**src/rtl/hash_result_fifo_if.sv**
```systemverilog
// Interface for hash_result_fifo: input stream, output stream, level and statistics.
// Handshakes: a word moves on a rising edge when valid and ready are both 1; valid never waits on ready.
interface hash_result_fifo_if #(
  parameter int DEPTH     = 8,
  parameter int CNT_WIDTH = 16
);
  localparam int LW = $clog2(DEPTH) + 1;

  logic [31:0]          data_i;
  logic                 valid_i;
  logic                 ready_o;
  logic [31:0]          data_o;
  logic                 valid_o;
  logic                 ready_i;
  logic                 err_o;
  logic [LW-1:0]        level_o;
  logic                 clear_stats_i;
  logic [CNT_WIDTH-1:0] ok_cnt_o;
  logic [CNT_WIDTH-1:0] exists_cnt_o;
  logic [CNT_WIDTH-1:0] notfound_cnt_o;
  logic [CNT_WIDTH-1:0] full_cnt_o;
  logic [CNT_WIDTH-1:0] nodel_cnt_o;

  modport slave (
    input  data_i, valid_i, ready_i, clear_stats_i,
    output ready_o, data_o, valid_o, err_o, level_o,
           ok_cnt_o, exists_cnt_o, notfound_cnt_o, full_cnt_o, nodel_cnt_o
  );

  modport master (
    output data_i, valid_i, ready_i, clear_stats_i,
    input  ready_o, data_o, valid_o, err_o, level_o,
           ok_cnt_o, exists_cnt_o, notfound_cnt_o, full_cnt_o, nodel_cnt_o
  );
endinterface

```
**src/rtl/hash_result_fifo.sv**
```systemverilog
// First-word-fall-through FIFO for hash-table response words, with error flagging.
// Define RESULT_FIFO_STATS_EN to build the saturating per-outcome statistics counters.
module hash_result_fifo #(
  parameter int DEPTH      = 8,
  parameter int DATA_WIDTH = 15,
  parameter int CNT_WIDTH  = 16
) (
  input logic               clk,
  input logic               reset,
  hash_result_fifo_if.slave bus
);
  localparam int AW = $clog2(DEPTH);
  localparam logic [AW:0] PTR_ONE = {{AW{1'b0}}, 1'b1};

  logic [AW:0]  wr_ptr;
  logic [AW:0]  rd_ptr;
  logic         full;
  logic         empty;
  logic         push;
  logic         pop;
  logic [31:0]  mem [DEPTH];
  logic [31:0]  head;

  // Pointer MSB tells a full FIFO (MSBs differ) from an empty one (all equal).
  assign empty = (wr_ptr == rd_ptr);
  assign full  = (wr_ptr[AW] != rd_ptr[AW]) && (wr_ptr[AW-1:0] == rd_ptr[AW-1:0]);
  assign push  = bus.valid_i && !full;
  assign pop   = bus.ready_i && !empty;

  always_ff @(posedge clk or posedge reset) begin
    if (reset) begin
      wr_ptr <= '0;
      rd_ptr <= '0;
    end else begin
      if (push) wr_ptr <= wr_ptr + PTR_ONE;
      if (pop)  rd_ptr <= rd_ptr + PTR_ONE;
    end
  end

  always_ff @(posedge clk) begin
    if (push) mem[wr_ptr[AW-1:0]] <= bus.data_i;
  end

  assign head = mem[rd_ptr[AW-1:0]];

  // Flags, unchecked middle bits and the read-data field all pass through untouched.
  assign bus.data_o  = empty ? 32'h0 : {head[31:DATA_WIDTH], head[DATA_WIDTH-1:0]};
  assign bus.valid_o = !empty;
  assign bus.ready_o = !full;
  assign bus.err_o   = !empty && (|head[31:28]);
  assign bus.level_o = wr_ptr - rd_ptr;

`ifdef RESULT_FIFO_STATS_EN
  localparam logic [CNT_WIDTH-1:0] CNT_ONE = {{(CNT_WIDTH-1){1'b0}}, 1'b1};

  logic [CNT_WIDTH-1:0] ok_cnt;
  logic [CNT_WIDTH-1:0] exists_cnt;
  logic [CNT_WIDTH-1:0] notfound_cnt;
  logic [CNT_WIDTH-1:0] full_cnt;
  logic [CNT_WIDTH-1:0] nodel_cnt;

  function automatic logic [CNT_WIDTH-1:0] sat_inc(input logic [CNT_WIDTH-1:0] v,
                                                   input logic hit);
    return (hit && !(&v)) ? v + CNT_ONE : v;
  endfunction

  // Clear wins over a same-cycle increment.
  always_ff @(posedge clk or posedge reset) begin
    if (reset) begin
      ok_cnt       <= '0;
      exists_cnt   <= '0;
      notfound_cnt <= '0;
      full_cnt     <= '0;
      nodel_cnt    <= '0;
    end else if (bus.clear_stats_i) begin
      ok_cnt       <= '0;
      exists_cnt   <= '0;
      notfound_cnt <= '0;
      full_cnt     <= '0;
      nodel_cnt    <= '0;
    end else if (push) begin
      ok_cnt       <= sat_inc(ok_cnt,       ~|bus.data_i[31:28]);
      exists_cnt   <= sat_inc(exists_cnt,   bus.data_i[31]);
      notfound_cnt <= sat_inc(notfound_cnt, bus.data_i[30]);
      full_cnt     <= sat_inc(full_cnt,     bus.data_i[29]);
      nodel_cnt    <= sat_inc(nodel_cnt,    bus.data_i[28]);
    end
  end

  assign bus.ok_cnt_o       = ok_cnt;
  assign bus.exists_cnt_o   = exists_cnt;
  assign bus.notfound_cnt_o = notfound_cnt;
  assign bus.full_cnt_o     = full_cnt;
  assign bus.nodel_cnt_o    = nodel_cnt;
`else
  wire unused_clear_stats = bus.clear_stats_i;

  assign bus.ok_cnt_o       = '0;
  assign bus.exists_cnt_o   = '0;
  assign bus.notfound_cnt_o = '0;
  assign bus.full_cnt_o     = '0;
  assign bus.nodel_cnt_o    = '0;
`endif
endmodule

```
**src/flat_wrapper.sv**
```systemverilog
// flat-port wrapper written by rule: the top's interface ports become plain ports
module hash_result_fifo_flat 
#(
  parameter int DEPTH      = 8,
  parameter int DATA_WIDTH = 15,
  parameter int CNT_WIDTH  = 16
)
  (clk, reset, bus_data_i, bus_valid_i, bus_ready_i, bus_clear_stats_i, bus_ready_o, bus_data_o, bus_valid_o, bus_err_o, bus_level_o, bus_ok_cnt_o, bus_exists_cnt_o, bus_notfound_cnt_o, bus_full_cnt_o, bus_nodel_cnt_o);
  hash_result_fifo_if #(.DEPTH(DEPTH), .CNT_WIDTH(CNT_WIDTH)) bus_i ();
  input logic clk;
  input logic reset;
  input wire logic [$bits(bus_i.data_i)-1:0] bus_data_i;
  input wire logic [$bits(bus_i.valid_i)-1:0] bus_valid_i;
  input wire logic [$bits(bus_i.ready_i)-1:0] bus_ready_i;
  input wire logic [$bits(bus_i.clear_stats_i)-1:0] bus_clear_stats_i;
  output wire logic [$bits(bus_i.ready_o)-1:0] bus_ready_o;
  output wire logic [$bits(bus_i.data_o)-1:0] bus_data_o;
  output wire logic [$bits(bus_i.valid_o)-1:0] bus_valid_o;
  output wire logic [$bits(bus_i.err_o)-1:0] bus_err_o;
  output wire logic [$bits(bus_i.level_o)-1:0] bus_level_o;
  output wire logic [$bits(bus_i.ok_cnt_o)-1:0] bus_ok_cnt_o;
  output wire logic [$bits(bus_i.exists_cnt_o)-1:0] bus_exists_cnt_o;
  output wire logic [$bits(bus_i.notfound_cnt_o)-1:0] bus_notfound_cnt_o;
  output wire logic [$bits(bus_i.full_cnt_o)-1:0] bus_full_cnt_o;
  output wire logic [$bits(bus_i.nodel_cnt_o)-1:0] bus_nodel_cnt_o;
  assign bus_i.data_i = bus_data_i;
  assign bus_i.valid_i = bus_valid_i;
  assign bus_i.ready_i = bus_ready_i;
  assign bus_i.clear_stats_i = bus_clear_stats_i;
  assign bus_ready_o = bus_i.ready_o;
  assign bus_data_o = bus_i.data_o;
  assign bus_valid_o = bus_i.valid_o;
  assign bus_err_o = bus_i.err_o;
  assign bus_level_o = bus_i.level_o;
  assign bus_ok_cnt_o = bus_i.ok_cnt_o;
  assign bus_exists_cnt_o = bus_i.exists_cnt_o;
  assign bus_notfound_cnt_o = bus_i.notfound_cnt_o;
  assign bus_full_cnt_o = bus_i.full_cnt_o;
  assign bus_nodel_cnt_o = bus_i.nodel_cnt_o;
  hash_result_fifo #(.DEPTH(DEPTH), .DATA_WIDTH(DATA_WIDTH), .CNT_WIDTH(CNT_WIDTH)) u_core (.clk(clk), .reset(reset), .bus(bus_i));
endmodule
```
**config.mk**
```make
export PLATFORM = ihp-sg13g2
export DESIGN_NAME = hash_result_fifo_flat
export DESIGN_NICKNAME = d
export VERILOG_FILES = /design/src/rtl/hash_result_fifo_if.sv /design/src/rtl/hash_result_fifo.sv /design/src/flat_wrapper.sv
export SDC_FILE = /design/constraint.sdc
export NUM_CORES = 1
export LEC_CHECK = 0
export BUFFER_PORTS_ARGS = -buffer_cell sg13g2_buf_2
export CORE_MARGIN = 20
export CORE_UTILIZATION = 30
export CTS_CLUSTER_SIZE = 7
export DETAILED_ROUTE_END_ITERATION = 10
export PLACE_DENSITY_LB_ADDON = 0.2
export SLEW_MARGIN = 20
export SYNTH_ARGS = -nofsm -noshare
export SYNTH_HDL_FRONTEND = slang
export SYNTH_SLANG_ARGS = --single-unit
```
**constraint.sdc**
```tcl
create_clock -name clk -period 2.8 [get_ports clk]
set_clock_uncertainty 0.15 [all_clocks]
set_input_delay 0.56 -clock clk [delete_from_list [all_inputs] [get_ports clk]]
set_output_delay 0.56 -clock clk [all_outputs]
set_load 0.01 [all_outputs]
```
**ihp-sg13g2_excerpts/config.mk**
```make
# Excerpt of ihp-sg13g2/config.mk
# A value set with ?= is a default, which the design's own settings replace.
export DONT_USE_CELLS += \
sg13g2_lgcp_1 \
sg13g2_sighold \
sg13g2_slgcp_1 \
sg13g2_dfrbp_2
export IO_PLACER_V ?= Metal2
export IO_PLACER_H ?= Metal3
export MIN_ROUTING_LAYER    ?= Metal2
export MAX_ROUTING_LAYER    ?= Metal5
```
**ihp-sg13g2_excerpts/tech.lef**
```lef
# Excerpt of ihp-sg13g2/lef/sg13g2_tech.lef
LAYER Metal2
  TYPE ROUTING ;
  DIRECTION VERTICAL ;
  PITCH 0.48 ;
  WIDTH 0.20 ;
END Metal2
LAYER Metal3
  TYPE ROUTING ;
  DIRECTION HORIZONTAL ;
  PITCH 0.42 ;
  WIDTH 0.20 ;
END Metal3
LAYER Metal4
  TYPE ROUTING ;
  DIRECTION VERTICAL ;
  PITCH 0.48 ;
  WIDTH 0.20 ;
END Metal4
LAYER Metal5
  TYPE ROUTING ;
  DIRECTION HORIZONTAL ;
  PITCH 0.42 ;
  WIDTH 0.20 ;
END Metal5
# Excerpt of ihp-sg13g2/lef/sg13g2_stdcell.lef
SITE CoreSite
  CLASS CORE ;
  SIZE 0.48 BY 3.78 ;
END CoreSite
```
**ihp-sg13g2_excerpts/setRC.tcl**
```tcl
# Excerpt of ihp-sg13g2/setRC.tcl
# kohm/um and pF/um, for estimates until the routed wires are extracted.
set_layer_rc -layer Metal2 -resistance 2.53519E-03 -capacitance 1.69121E-04
set_layer_rc -layer Metal3 -resistance 1.54329E-03 -capacitance 1.82832E-04
set_layer_rc -layer Metal4 -resistance 6.31424E-04 -capacitance 1.66454E-04
set_layer_rc -layer Metal5 -resistance 6.84051E-04 -capacitance 8.57431E-05
set_wire_rc -signal -resistance 2.07259E-03 -capacitance 1.73072E-04
set_wire_rc -clock -resistance 2.48603E-03 -capacitance 1.44812E-04
```
**ihp-sg13g2_excerpts/cells.lib**
```liberty
/* Parts of the Liberty data used for synthesis and timing (excerpt, values as in the source).
   Cells: for some kinds of gate, the type with the most instances after synthesis of the first run.
   It also covers part of the worst setup path after layout of the first run. Some of that path's
   arcs have their delay table, with only the index points near the path's slews and loads. Where
   several tables fit an arc's edges, the slowest sets its delay; tables that set no delay on this
   path are left out. Everything else is left out. */
/* ihp-sg13g2/lib/sg13g2_stdcell_typ_1p20V_25C.lib */
library (sg13g2_stdcell_typ_1p20V_25C) {
  delay_model : table_lookup;
  capacitive_load_unit (1,pf);
  leakage_power_unit : "1pW";
  time_unit : "1ns";
  voltage_unit : "1V";
  nom_temperature : 25;
  nom_voltage : 1.2;
  operating_conditions (sg13g2_stdcell_typ_1p20V_25C) {
    process : 1;
    temperature : 25;
    voltage : 1.2;
  }
  lu_table_template (TIMING_DELAY_7x7ds1) {
    variable_1 : input_net_transition;
    variable_2 : total_output_net_capacitance;
  }
  cell (sg13g2_a21oi_1) {
    area : 9.072;
    cell_leakage_power : 114.477;
    pin (Y) {
      direction : "output";
      function : "!((A1*A2)+B1)";
      timing () {
        related_pin : "A1";
        timing_sense : negative_unate;
        timing_type : combinational;
        cell_rise (TIMING_DELAY_7x7ds1) {
          index_1 ("0.0186, 0.0966, 0.174");
          index_2 ("0.001, 0.0234");
          values ( \
            "0.0469102, 0.178703", \
            "0.0726478, 0.211162", \
            "0.0867366, 0.238452" \
          );
        }
      }
    }
    pin (A1) {
      direction : "input";
      capacitance : 0.00301392;
    }
    pin (A2) {
      direction : "input";
      capacitance : 0.00304949;
    }
    pin (B1) {
      direction : "input";
      capacitance : 0.00287829;
    }
  }
  cell (sg13g2_buf_1) {
    area : 7.2576;
    cell_leakage_power : 110.317;
    pin (X) {
      direction : "output";
      function : "A";
    }
    pin (A) {
      direction : "input";
      capacitance : 0.00226339;
    }
  }
  cell (sg13g2_buf_2) {
    area : 9.072;
    pin (X) {
      direction : "output";
      function : "A";
      timing () {
        related_pin : "A";
        timing_sense : positive_unate;
        timing_type : combinational;
        cell_rise (TIMING_DELAY_7x7ds1) {
          index_1 ("0.0966, 0.174");
          index_2 ("0.001, 0.0468");
          values ( \
            "0.0935084, 0.164723", \
            "0.117733, 0.190429" \
          );
        }
      }
    }
    pin (A) {
      direction : "input";
      capacitance : 0.00261926;
    }
  }
  cell (sg13g2_dfrbpq_1) {
    area : 48.9888;
    cell_leakage_power : 510.516;
    pin (Q) {
      direction : "output";
      function : "IQ";
      timing () {
        related_pin : "CLK";
        timing_sense : non_unate;
        timing_type : rising_edge;
        cell_rise (TIMING_DELAY_7x7ds1) {
          index_1 ("0.0186, 0.0966");
          index_2 ("0.0234, 0.039, 0.0648");
          values ( \
            "0.221556, 0.264872, 0.336742", \
            "0.259702, 0.303134, 0.374646" \
          );
        }
      }
    }
    pin (CLK) {
      direction : "input";
      capacitance : 0.00276968;
    }
    pin (D) {
      direction : "input";
      capacitance : 0.00141962;
    }
    pin (RESET_B) {
      direction : "input";
      capacitance : 0.00508666;
    }
    ff (IQ,IQN) {
      clear : "RESET_B'";
      clocked_on : "CLK";
      next_state : "D";
    }
  }
  cell (sg13g2_mux2_1) {
    area : 18.144;
    cell_leakage_power : 246.339;
    pin (X) {
      direction : "output";
      function : "(!S*A0)+(S*A1)";
    }
    pin (A0) {
      direction : "input";
      capacitance : 0.00278055;
    }
    pin (A1) {
      direction : "input";
      capacitance : 0.00288461;
    }
    pin (S) {
      direction : "input";
      capacitance : 0.00505031;
    }
  }
  cell (sg13g2_mux4_1) {
    area : 38.1024;
    pin (X) {
      direction : "output";
      function : "(A0*(!S0*!S1))+(A1*(S0*!S1))+(A2*(!S0*S1))+(A3*(S0*S1))";
      timing () {
        related_pin : "S0";
        timing_sense : positive_unate;
        timing_type : combinational;
        when : "(!A2 * A3 * S1)";
        cell_rise (TIMING_DELAY_7x7ds1) {
          index_1 ("0.3294, 0.6408");
          index_2 ("0.001, 0.0234");
          values ( \
            "0.230923, 0.317411", \
            "0.294302, 0.388551" \
          );
        }
      }
    }
    pin (A0) {
      direction : "input";
      capacitance : 0.0027824;
    }
    pin (A1) {
      direction : "input";
      capacitance : 0.00275974;
    }
    pin (A2) {
      direction : "input";
      capacitance : 0.00278105;
    }
    pin (A3) {
      direction : "input";
      capacitance : 0.00284281;
    }
    pin (S0) {
      direction : "input";
      capacitance : 0.00824878;
    }
    pin (S1) {
      direction : "input";
      capacitance : 0.00501805;
    }
  }
  cell (sg13g2_nand2_1) {
    area : 7.2576;
    cell_leakage_power : 81.2456;
    pin (Y) {
      direction : "output";
      function : "!(A*B)";
      timing () {
        related_pin : "B";
        timing_sense : negative_unate;
        timing_type : combinational;
        cell_fall (TIMING_DELAY_7x7ds1) {
          index_1 ("0.0186, 0.0966");
          index_2 ("0.001, 0.0234");
          values ( \
            "0.0350609, 0.128175", \
            "0.0596944, 0.16506" \
          );
        }
      }
    }
    pin (A) {
      direction : "input";
      capacitance : 0.00288593;
    }
    pin (B) {
      direction : "input";
      capacitance : 0.00297812;
    }
  }
}
```
; Cells and area after synthesis of the first run, for the excerpt's cell types
[synth_cells_by_type]
columns = cell, n, total_area_um2
row1 = dfrbpq_1, 264, 12933.0
row2 = mux2_1, 260, 4717.4
row3 = buf_1, 131, 950.7
row4 = mux4_1, 64, 2438.6
row5 = nand2_1, 60, 435.5
row6 = a21oi_1, 29, 263.1
row7 = buf_2, 12, 108.9
row8 = types not in the excerpt (20), 83, 1186.6
row9 = total, 903, 23033.8

; Cell delays on the worst setup path of the routed design of the first run
; Loads are pin plus wire capacitance. Wire resistance can move a delay away from a plain table lookup.
[layout_launch]
kind = register to output
launch_clk_at_ns = 0.3039
[layout_arcs]
columns = cell, pins, edges, input_wire_delay_ns, input_transition_ns, fanout, load_cap_pF, arc_delay_ns
row1 = dfrbpq_1, CLK to Q, rise to rise, 0.0000, 0.0239, 5, 0.0275, 0.2354
row2 = buf_1, A to X, rise to rise, 0.0001, 0.1173, 7, 0.0760, 0.3003
row3 = buf_1, A to X, rise to rise, 0.0026, 0.3130, 6, 0.0836, 0.3645
row4 = mux4_1, S0 to X, rise to rise, 0.0016, 0.3437, 1, 0.0056, 0.2516
row5 = nand2_1, B to Y, rise to fall, 0.0000, 0.0507, 1, 0.0090, 0.0803
row6 = a21oi_1, A1 to Y, fall to rise, 0.0001, 0.0838, 1, 0.0126, 0.1398
row7 = buf_2, A to X, rise to rise, 0.0003, 0.1545, 1, 0.0168, 0.1363
[layout_path_end]
t_arrival_ns = 1.8174
required_ns = 2.0900
setup_slack_ns = 0.2726

==> results.yml, run 1 <==
detailed_routing:
  vias: 6966
  dr_wl_metal3_mm: 20.1
  totalWireLength_mm: 43.0
  wl_per_cell_um: 33.8
  drtAntennaViolNets: 0
  drt_iter0_drc: 217
  drc: 0
  wl_metal2_mm: 22.8
  metal4_length_um: 95
  drtPass1Iterations: 4
  vias_per_cell: 5.48
global_routing:
  grt_busiest_layer: "Metal2"
  track_usage: 0.0557
  metal4_usage: 0
  gr-total-overflow: 0
  grt_antenna_before_repair: 0
  grt_max_degree: 9
  use_metal3: 0.0952
  metal2_usage: 0.131
  first_global_vias: 8020
  grt_pass1_wl_mm: 63.7
timing:
  setup_violations: 0
  rsz0062_at_grt: "no"
  final-hold-violation-count: 0
  drv_fanout: 0
  fin_tns_setup_ns: 0
  worst_pin_slew_ns: 0.597
  fin_crit_ns: 2.53
  period_share: 0.903
  fmax_ghz: 0.396
  slew_headroom: 0.762
  drv_slew: 0
cts:
  cts_setup_buffers: 0
  clock_sinks: 264
  ctsHoldBuffers: 0
  cts_made_buffers: 47
  clk-insertion-delay-late_ns: 0.31
  root_buffer: "buf_8"
  clk_pin_slew_worst_paths_ns: 0.02
  cts_resized: 0
  htree_num_levels: 3
  clockBufferDepth: 3
  cts_tree: "built"
critical_path:
  required_ns: 2.09
  crit_type: "reg -> out"
  start_kind: "flop"
  worstRegToRegCells: 6
  r2r-start: "u_core.rd_ptr[2]$_DFFE_PP0P_"
  worstSetupEndpointType: "output port"
  arrival_ns: 1.82
  worstPathMaxFanout: 7
  critical_path.startpoint: "u_core.rd_ptr[0]$_DFFE_PP0P_"
place:
  gp_congestion: 0.534
  dp.cells: 1222
  port_buffers: 74
  dp_hpwl_mm: 31.9
  place_area_mm2: 0.0251
floorplanning:
  die_h_um: 317
  dieWidth_um: 317
  dieArea_mm2: 0.101
  n_tap_cell: 0
  pin_count: 156
  core-area_mm2: 0.0752
  initial_core_util: 0.306
  rows: 72
logic_synthesis:
  synthTopCellsByArea: "dfrbpq_1 56%, mux2_1 20%, mux4_1 11%"
  synth_cells: 903
  postSynthAreaPerCell_um2: 25.5
  synth_top_area_frac: 0.561
  ys.warnings.count: 1
  synth_area_mm2: 0.0230
  synth.largest_area_cell: "dfrbpq_1"
  synth-seq-cells: 264
  ys_seq_area_frac: 0.561
  yosysUniqueCellTypes: 27
final_layout:
  postLayoutCellArea_mm2: 0.0272
  final_common_cell: "dfrbpq_1"
  utilization: 0.361
  fin_nets: 1308
  antenna_cells: 0
  synthToLayoutAreaGrowth_pct: 17.9
  layout-drive-gt1-share: 0.114
  final_cell_mix: "264 x dfrbpq_1, 260 x mux2_1, 256 x tiehi"
  n_fill_cell: 4604
  stdcell_count: 1272
power_and_ir_drop:
  power_density_mw_per_mm2: 626
  p_leak_nw: 3180
  ir_drop_mv: 9.65
worst_hold_path:
  min_from: "u_core.rd_ptr[3]$_DFFE_PP0P_"
  hold_depth: 1
  hold_path_class: "reg -> reg"
run:
  maxCapViolations: 0
outcome:
  status: "complete, no violations"
cells in the mapped netlist (all sizes together):
cell	instances
dfrbpq	264
mux2	260
buf	172
mux4	64
nand2	60
a21oi	29
xnor2	10
inv	7
nor3	5
xor2	5
nand3	4
nor2	4
nor2b	4
o21ai	4
nand3b	2
or2	2
and3	1
and4	1
nand2b	1
nand4	1
nor4	1
tiehi	1
tielo	1
state kept, by name (all words and copies together), names as in the netlist:
signal,cells
u_core.mem,256
u_core.rd_ptr,4
u_core.wr_ptr,4
layout make-up:
class | count | area (µm²) | area share
Timing Repair Buffer | 157 | 1320 | 0.0488
Inverter | 7 | 38.1 | 0.00140
Clock inverter | 1 | 7.26 | 0.000267
Clock buffer | 49 | 2030 | 0.0746
Sequential cell | 264 | 12900 | 0.476
Tie cell | 336 | 2440 | 0.0898
Multi-Input combinational cell | 458 | 8390 | 0.309
metrics by stage:
stage,hold WS (ns),power [mW],setup slack (ns)
2_1_floorplan,0.132,12.1,1.01
3_3_place_gp,0.148,13.6,0.538
3_5_place_dp,0.153,13.7,0.513
4_1_cts,0.159,17.2,0.198
5_1_grt,0.166,17.8,0.0557
6_report,0.156,17.0,0.273
cell families after synthesis:
group,share of synthesized area
mux,0.311
flops,0.561
compound gates,0.0130
xor+xnor,0.00945
buf+inv,0.0738
other cells,0.000630
simple gates,0.0310
worst max-delay path, stage by stage (launching register included):
cell and delay [ns]:
dfrbpq_1 0.24, buf_1 0.30, buf_1 0.36, mux4_1 0.25, nand2_1 0.08, a21oi_1 0.14, buf_2 0.14
power breakdown:
part	internal, mW	total [mW]	switching [mW]
Clock	2.30	3.48	1.17
Combinational	3.01	5.16	2.15
Sequential	7.71	8.36	0.648
Total	13.0	17.0	3.97
routing by layer:
layer   share of wire  vias up
Metal1              -     3797
Metal2           0.53     3151
Metal3           0.47       18
Metal4         0.0022        0
Metal5              0        -
path summary, 6_finish.rpt:
check / slack [ns] / endpoint
min in group asynchronous: 0.50 / u_core.rd_ptr[2]$_DFFE_PP0P_
worst max register to register: 0.55 / u_core.mem[3][9]$_DFFE_PP_
worst max-delay path: 0.27 / bus_data_o[12]
worst min register to register: 0.16 / u_core.rd_ptr[3]$_DFFE_PP0P_
worst min-delay path: 0.16 / u_core.rd_ptr[3]$_DFFE_PP0P_
max in group asynchronous: 1.98 / u_core.rd_ptr[0]$_DFFE_PP0P_
No activity file was read; power rests on OpenSTA's default activity.
==> inputs of run 2 (changes only) <==
--- a/config.mk
+++ b/config.mk
@@ -15,3 +15,4 @@
 export SYNTH_ARGS = -nofsm -noshare
 export SYNTH_HDL_FRONTEND = slang
 export SYNTH_SLANG_ARGS = --single-unit
+export TNS_END_PERCENT = 30
==> constraint.sdc (replaced) <==
create_clock -name clk -period 2.9 [get_ports clk]
set_clock_uncertainty 0.15 [all_clocks]
set_input_delay 0.58 -clock clk [delete_from_list [all_inputs] [get_ports clk]]
set_output_delay 0.58 -clock clk [all_outputs]
set_load 0.01 [all_outputs]
==> run 2 against run 1 <==
Net effect:
- final cell count fell by 0.24%
- power decreased by 3.8%
- critical path depth grew 1
- sequential cell count unchanged
- combinational power decreased by 4.3%
- worst hold slack improved by 0.0057 ns
- clock power decreased by 3%
- register-to-register slack improved by 0.11 ns
- sequential share of layout area about the same
- largest power group unchanged
==> results.yml, run 2 (synthesized netlist as in run 1, its figures left out) <==
critical_path:
  worstPathMaxFanout: 8
  start_kind: "flop"
  r2r_end: "u_core.mem[3][3]$_DFFE_PP_"
  setup.worst_path.end: "bus_data_o[7]"
  crit_type: "reg -> out"
  worstSetupEndpointType: "output port"
  r2r_slack_ns: 0.66
  critical_path.startpoint: "u_core.rd_ptr[0]$_DFFE_PP0P_"
  r2r-start: "u_core.rd_ptr[1]$_DFFE_PP0P_"
  required_ns: 2.17
  worstRegToRegCells: 7
  arrival_ns: 1.87
timing:
  drv_fanout: 0
  drv_slew: 0
  rsz0062_at_grt: "no"
  fmax_ghz: 0.384
  worst_pin_slew_ns: 0.534
  final-hold-violation-count: 0
  slew_headroom: 0.787
  setup_violations: 0
  fin_tns_setup_ns: 0
  period_share: 0.898
  fin_crit_ns: 2.60
cts:
  root_buffer: "buf_8"
  clockBufferDepth: 3
  cts_setup_buffers: 0
  clk-insertion-delay-late_ns: 0.31
  clock_sinks: 264
  clk_pin_slew_worst_paths_ns: 0.02
  cts_made_buffers: 47
  htree_num_levels: 3
  ctsHoldBuffers: 0
  cts_tree: "built"
  cts_resized: 0
place:
  place_area_mm2: 0.0251
  dp_hpwl_mm: 31.7
  dp.cells: 1219
  gp_congestion: 0.534
  port_buffers: 74
worst_hold_path:
  hold_path_class: "reg -> reg"
final_layout:
  postLayoutCellArea_mm2: 0.0272
  utilization: 0.361
  layout-drive-gt1-share: 0.113
  n_fill_cell: 4579
  synthToLayoutAreaGrowth_pct: 18.0
  final_common_cell: "dfrbpq_1"
  antenna_cells: 0
  stdcell_count: 1269
  final_cell_mix: "264 x dfrbpq_1, 260 x mux2_1, 256 x tiehi"
  fin_nets: 1305
  largest_reg_flops: 256
floorplanning:
  core-area_mm2: 0.0752
  n_tap_cell: 0
  pin_count: 156
  initial_core_util: 0.306
  rows: 72
  die_h_um: 317
  dieArea_mm2: 0.101
  dieWidth_um: 317
global_routing:
  gr-total-overflow: 0
  first_global_vias: 7906
  track_usage: 0.0548
  grt_max_degree: 9
  grt_pass1_wl_mm: 62.9
  grt_antenna_before_repair: 0
detailed_routing:
  drt_iter0_drc: 267
  drtAntennaViolNets: 0
  totalWireLength_mm: 42.5
  drtPass1Iterations: 4
  drc: 0
  vias_per_cell: 5.50
  vias: 6977
  wl_per_cell_um: 33.5
power_and_ir_drop:
  power_density_mw_per_mm2: 602
  p_leak_nw: 3180
  ir_drop_mv: 4.90
outcome:
  status: "complete, no violations"
run:
  maxCapViolations: 0
==> run 2: changes by cell type in the layout (fill, tap and decap cells not counted), sizes merged <==
cell  delta
buf      -3
==> run 2: worst min path at each step <==
stage,startpoint,endpoint,depth (start not counted)
floorplan,u_core.rd_ptr[3]$_DFFE_PP0P_,u_core.rd_ptr[3]$_DFFE_PP0P_,1
global placement,u_core.wr_ptr[3]$_DFFE_PP0P_,u_core.wr_ptr[3]$_DFFE_PP0P_,1
detailed placement,u_core.wr_ptr[3]$_DFFE_PP0P_,u_core.wr_ptr[3]$_DFFE_PP0P_,1
CTS,u_core.wr_ptr[3]$_DFFE_PP0P_,u_core.wr_ptr[3]$_DFFE_PP0P_,1
global route,u_core.mem[1][10]$_DFFE_PP_,u_core.mem[1][10]$_DFFE_PP_,1
finish,u_core.wr_ptr[3]$_DFFE_PP0P_,u_core.wr_ptr[3]$_DFFE_PP0P_,1
==> run 2: layout make-up <==
class                   instances  area (µm²)  share of cell area
flip-flops and latches        264       12900               0.476
multi-input cells             458        8390               0.309
tie cells                     336        2440              0.0898
clock buffers                  49        2030              0.0746
repair buffers                154        1340              0.0493
inverters                       7        38.1             0.00140
clock inverters                 1        7.26            0.000267
==> run 2: critical path: stages, from the launching register on <==
cell,delay [ns]
dfrbpq_1,0.29
buf_2,0.19
buf_1,0.27
buf_2,0.30
mux4_1,0.28
nand2_1,0.06
a21oi_1,0.08
buf_2,0.10
==> run 2: where the power goes <==
| part | internal [mW] | switching [mW] | total [mW] |
|---|---|---|---|
| logic | 2.90 | 2.04 | 4.94 |
| registers | 7.44 | 0.620 | 8.06 |
| clock network | 2.22 | 1.13 | 3.36 |
==> run 2: metal layers <==
layer / global-route usage / up-vias / routed length, µm
Metal1: - / 3797 / -
Metal2: 0.130 / 3170 / 22800
Metal3: 0.0931 / 10 / 19600
Metal4: 0 / 0 / 50
Metal5: 0 / - / 0
==> run 2: per-stage QoR <==
step                      hold WS, ns  power, mW  worst slack, ns
final                           0.161       16.4            0.296
after global routing            0.169       17.2            0.118
after CTS                       0.162       16.6            0.212
after detailed placement        0.150       13.2            0.572
after global placement          0.148       13.1            0.576
after floorplan                 0.132       11.7             1.09
==> inputs of run 3 (changes only) <==
==> constraint.sdc (replaced) <==
create_clock -name clk -period 2.9 [get_ports clk]
set_clock_uncertainty 0.15 [all_clocks]
set_input_delay 0.58 -clock clk [delete_from_list [all_inputs] [get_ports clk]]
set_output_delay 0.58 -clock clk [all_outputs]
set_load 0.1 [all_outputs]
==> run 3 against run 2 <==
Net effect:
- first-iteration DRC count is 1.9% higher
- power rose by 27%
- critical path type unchanged
- highest routed layer unchanged
- via count fell by 0.69%
==> results.yml, run 3 (synthesized netlist as in run 1, its figures left out) <==
timing:
  drv_fanout: 0
  fin_crit_ns: 2.61
  worst_pin_slew_ns: 0.628
  final-hold-violation-count: 0
  rsz0062_at_grt: "no"
  fin_tns_setup_ns: 0
  fin_ws_ns: 0.285
  setup_violations: 0
  slew_headroom: 0.750
  drv_slew: 0
  fmax_ghz: 0.382
  hold_slack_ns: 0.157
  period_share: 0.902
place:
  gp_congestion: 0.531
  preCtsSetupSlack_ns: 0.551
  place_area_mm2: 0.0264
  dp_hpwl_mm: 31.1
  port_buffers: 74
worst_hold_path:
  whs_endpoint: "u_core.rd_ptr[3]$_DFFE_PP0P_"
  min_from: "u_core.rd_ptr[3]$_DFFE_PP0P_"
  hold_path_class: "reg -> reg"
  hold_depth: 1
critical_path:
  worstRegToRegCells: 7
  worstSetupEndpointType: "output port"
  start_kind: "flop"
  critical_path.startpoint: "u_core.rd_ptr[0]$_DFFE_PP0P_"
  arrival_ns: 1.88
  r2r_slack_ns: 0.73
  crit_type: "reg -> out"
  required_ns: 2.17
  r2r-start: "u_core.rd_ptr[2]$_DFFE_PP0P_"
  worstPathMaxFanout: 8
  r2r_end: "u_core.mem[1][9]$_DFFE_PP_"
floorplanning:
  initial_core_util: 0.306
  pin_count: 156
  dieArea_mm2: 0.101
  n_tap_cell: 0
  die_h_um: 317
  core-area_mm2: 0.0752
  rows: 72
  dieWidth_um: 317
detailed_routing:
  drtPass1Iterations: 4
  vias: 6929
  drc: 0
  wl_per_cell_um: 32.9
  drtAntennaViolNets: 0
  drt_iter0_drc: 272
  vias_per_cell: 5.46
  totalWireLength_mm: 41.7
cts:
  ctsHoldBuffers: 0
  cts_tree: "built"
  cts_resized: 0
  cts_setup_buffers: 0
  clk-insertion-delay-late_ns: 0.31
  root_buffer: "buf_8"
  clk_pin_slew_worst_paths_ns: 0.02
  clockBufferDepth: 3
  htree_num_levels: 3
  clock_sinks: 264
  cts_made_buffers: 47
final_layout:
  layout-drive-gt1-share: 0.121
  regArea_mm2: 0.0129
  multi_input_area_mm2: 0.00839
  largest_reg_flops: 256
  antenna_cells: 0
  final_common_cell: "dfrbpq_1"
  postLayoutCellArea_mm2: 0.0284
  fin_nets: 1305
  synthToLayoutAreaGrowth_pct: 23.5
  n_fill_cell: 4463
  final_cell_mix: "264 x dfrbpq_1, 260 x mux2_1, 256 x tiehi"
global_routing:
  first_global_vias: 7980
  grt_max_degree: 9
  grt_antenna_before_repair: 0
  gr-total-overflow: 0
  grt_pass1_wl_mm: 62.0
  track_usage: 0.0537
power_and_ir_drop:
  ir_drop_mv: 6.65
  power_density_mw_per_mm2: 730
  report.power.total_mw: 20.8
  p_leak_nw: 3150
run:
  maxCapViolations: 0
outcome:
  status: "complete, no violations"
run 3: report_power, final:
part           switching (mW)  internal [mW]
combinational            4.59           4.75
sequential              0.624           7.44
clock                    1.13           2.22
run 3: per-stage QoR:
stage          std cells  utilization
3_3_place_gp        1219        0.351
2_1_floorplan       1237            -
3_5_place_dp        1219        0.351
5_1_grt             1269        0.378
6_report            1269        0.378
4_1_cts             1269        0.378
run 3: cell type report:
| type | instances | area share |
|---|---|---|
| Timing Repair Buffer | 154 | 0.0917 |
| Clock buffer | 49 | 0.0713 |
| Inverter | 7 | 0.00134 |
| Clock inverter | 1 | 0.000255 |
| Multi-Input combinational cell | 458 | 0.295 |
| Sequential cell | 264 | 0.455 |
| Tie cell | 336 | 0.0858 |
run 3: worst max path at each step:
stage	endpoint	slack (ns)
after floorplan	bus_data_o[18]	0.62
after global placement	bus_data_o[12]	0.54
after detailed placement	bus_data_o[1]	0.55
after CTS	bus_data_o[1]	0.19
after global routing	bus_data_o[10]	0.1
final	bus_data_o[1]	0.29
run 3: worst max-delay path, stage by stage (launching register included):
cell and delay, ns:
dfrbpq_1 0.31, buf_1 0.23, buf_1 0.36, mux4_1 0.25, nand2_1 0.06, a21oi_1 0.20, buf_16 0.15
run 3: per-layer routing:
| layer | track usage | wire length (µm) | part of all wire |
|---|---|---|---|
| Metal2 | 0.126 | 22100 | 0.53 |
| Metal4 | 0 | 105 | 0.0025 |
| Metal5 | 0 | 0 | 0 |
| Metal3 | 0.0923 | 19400 | 0.47 |
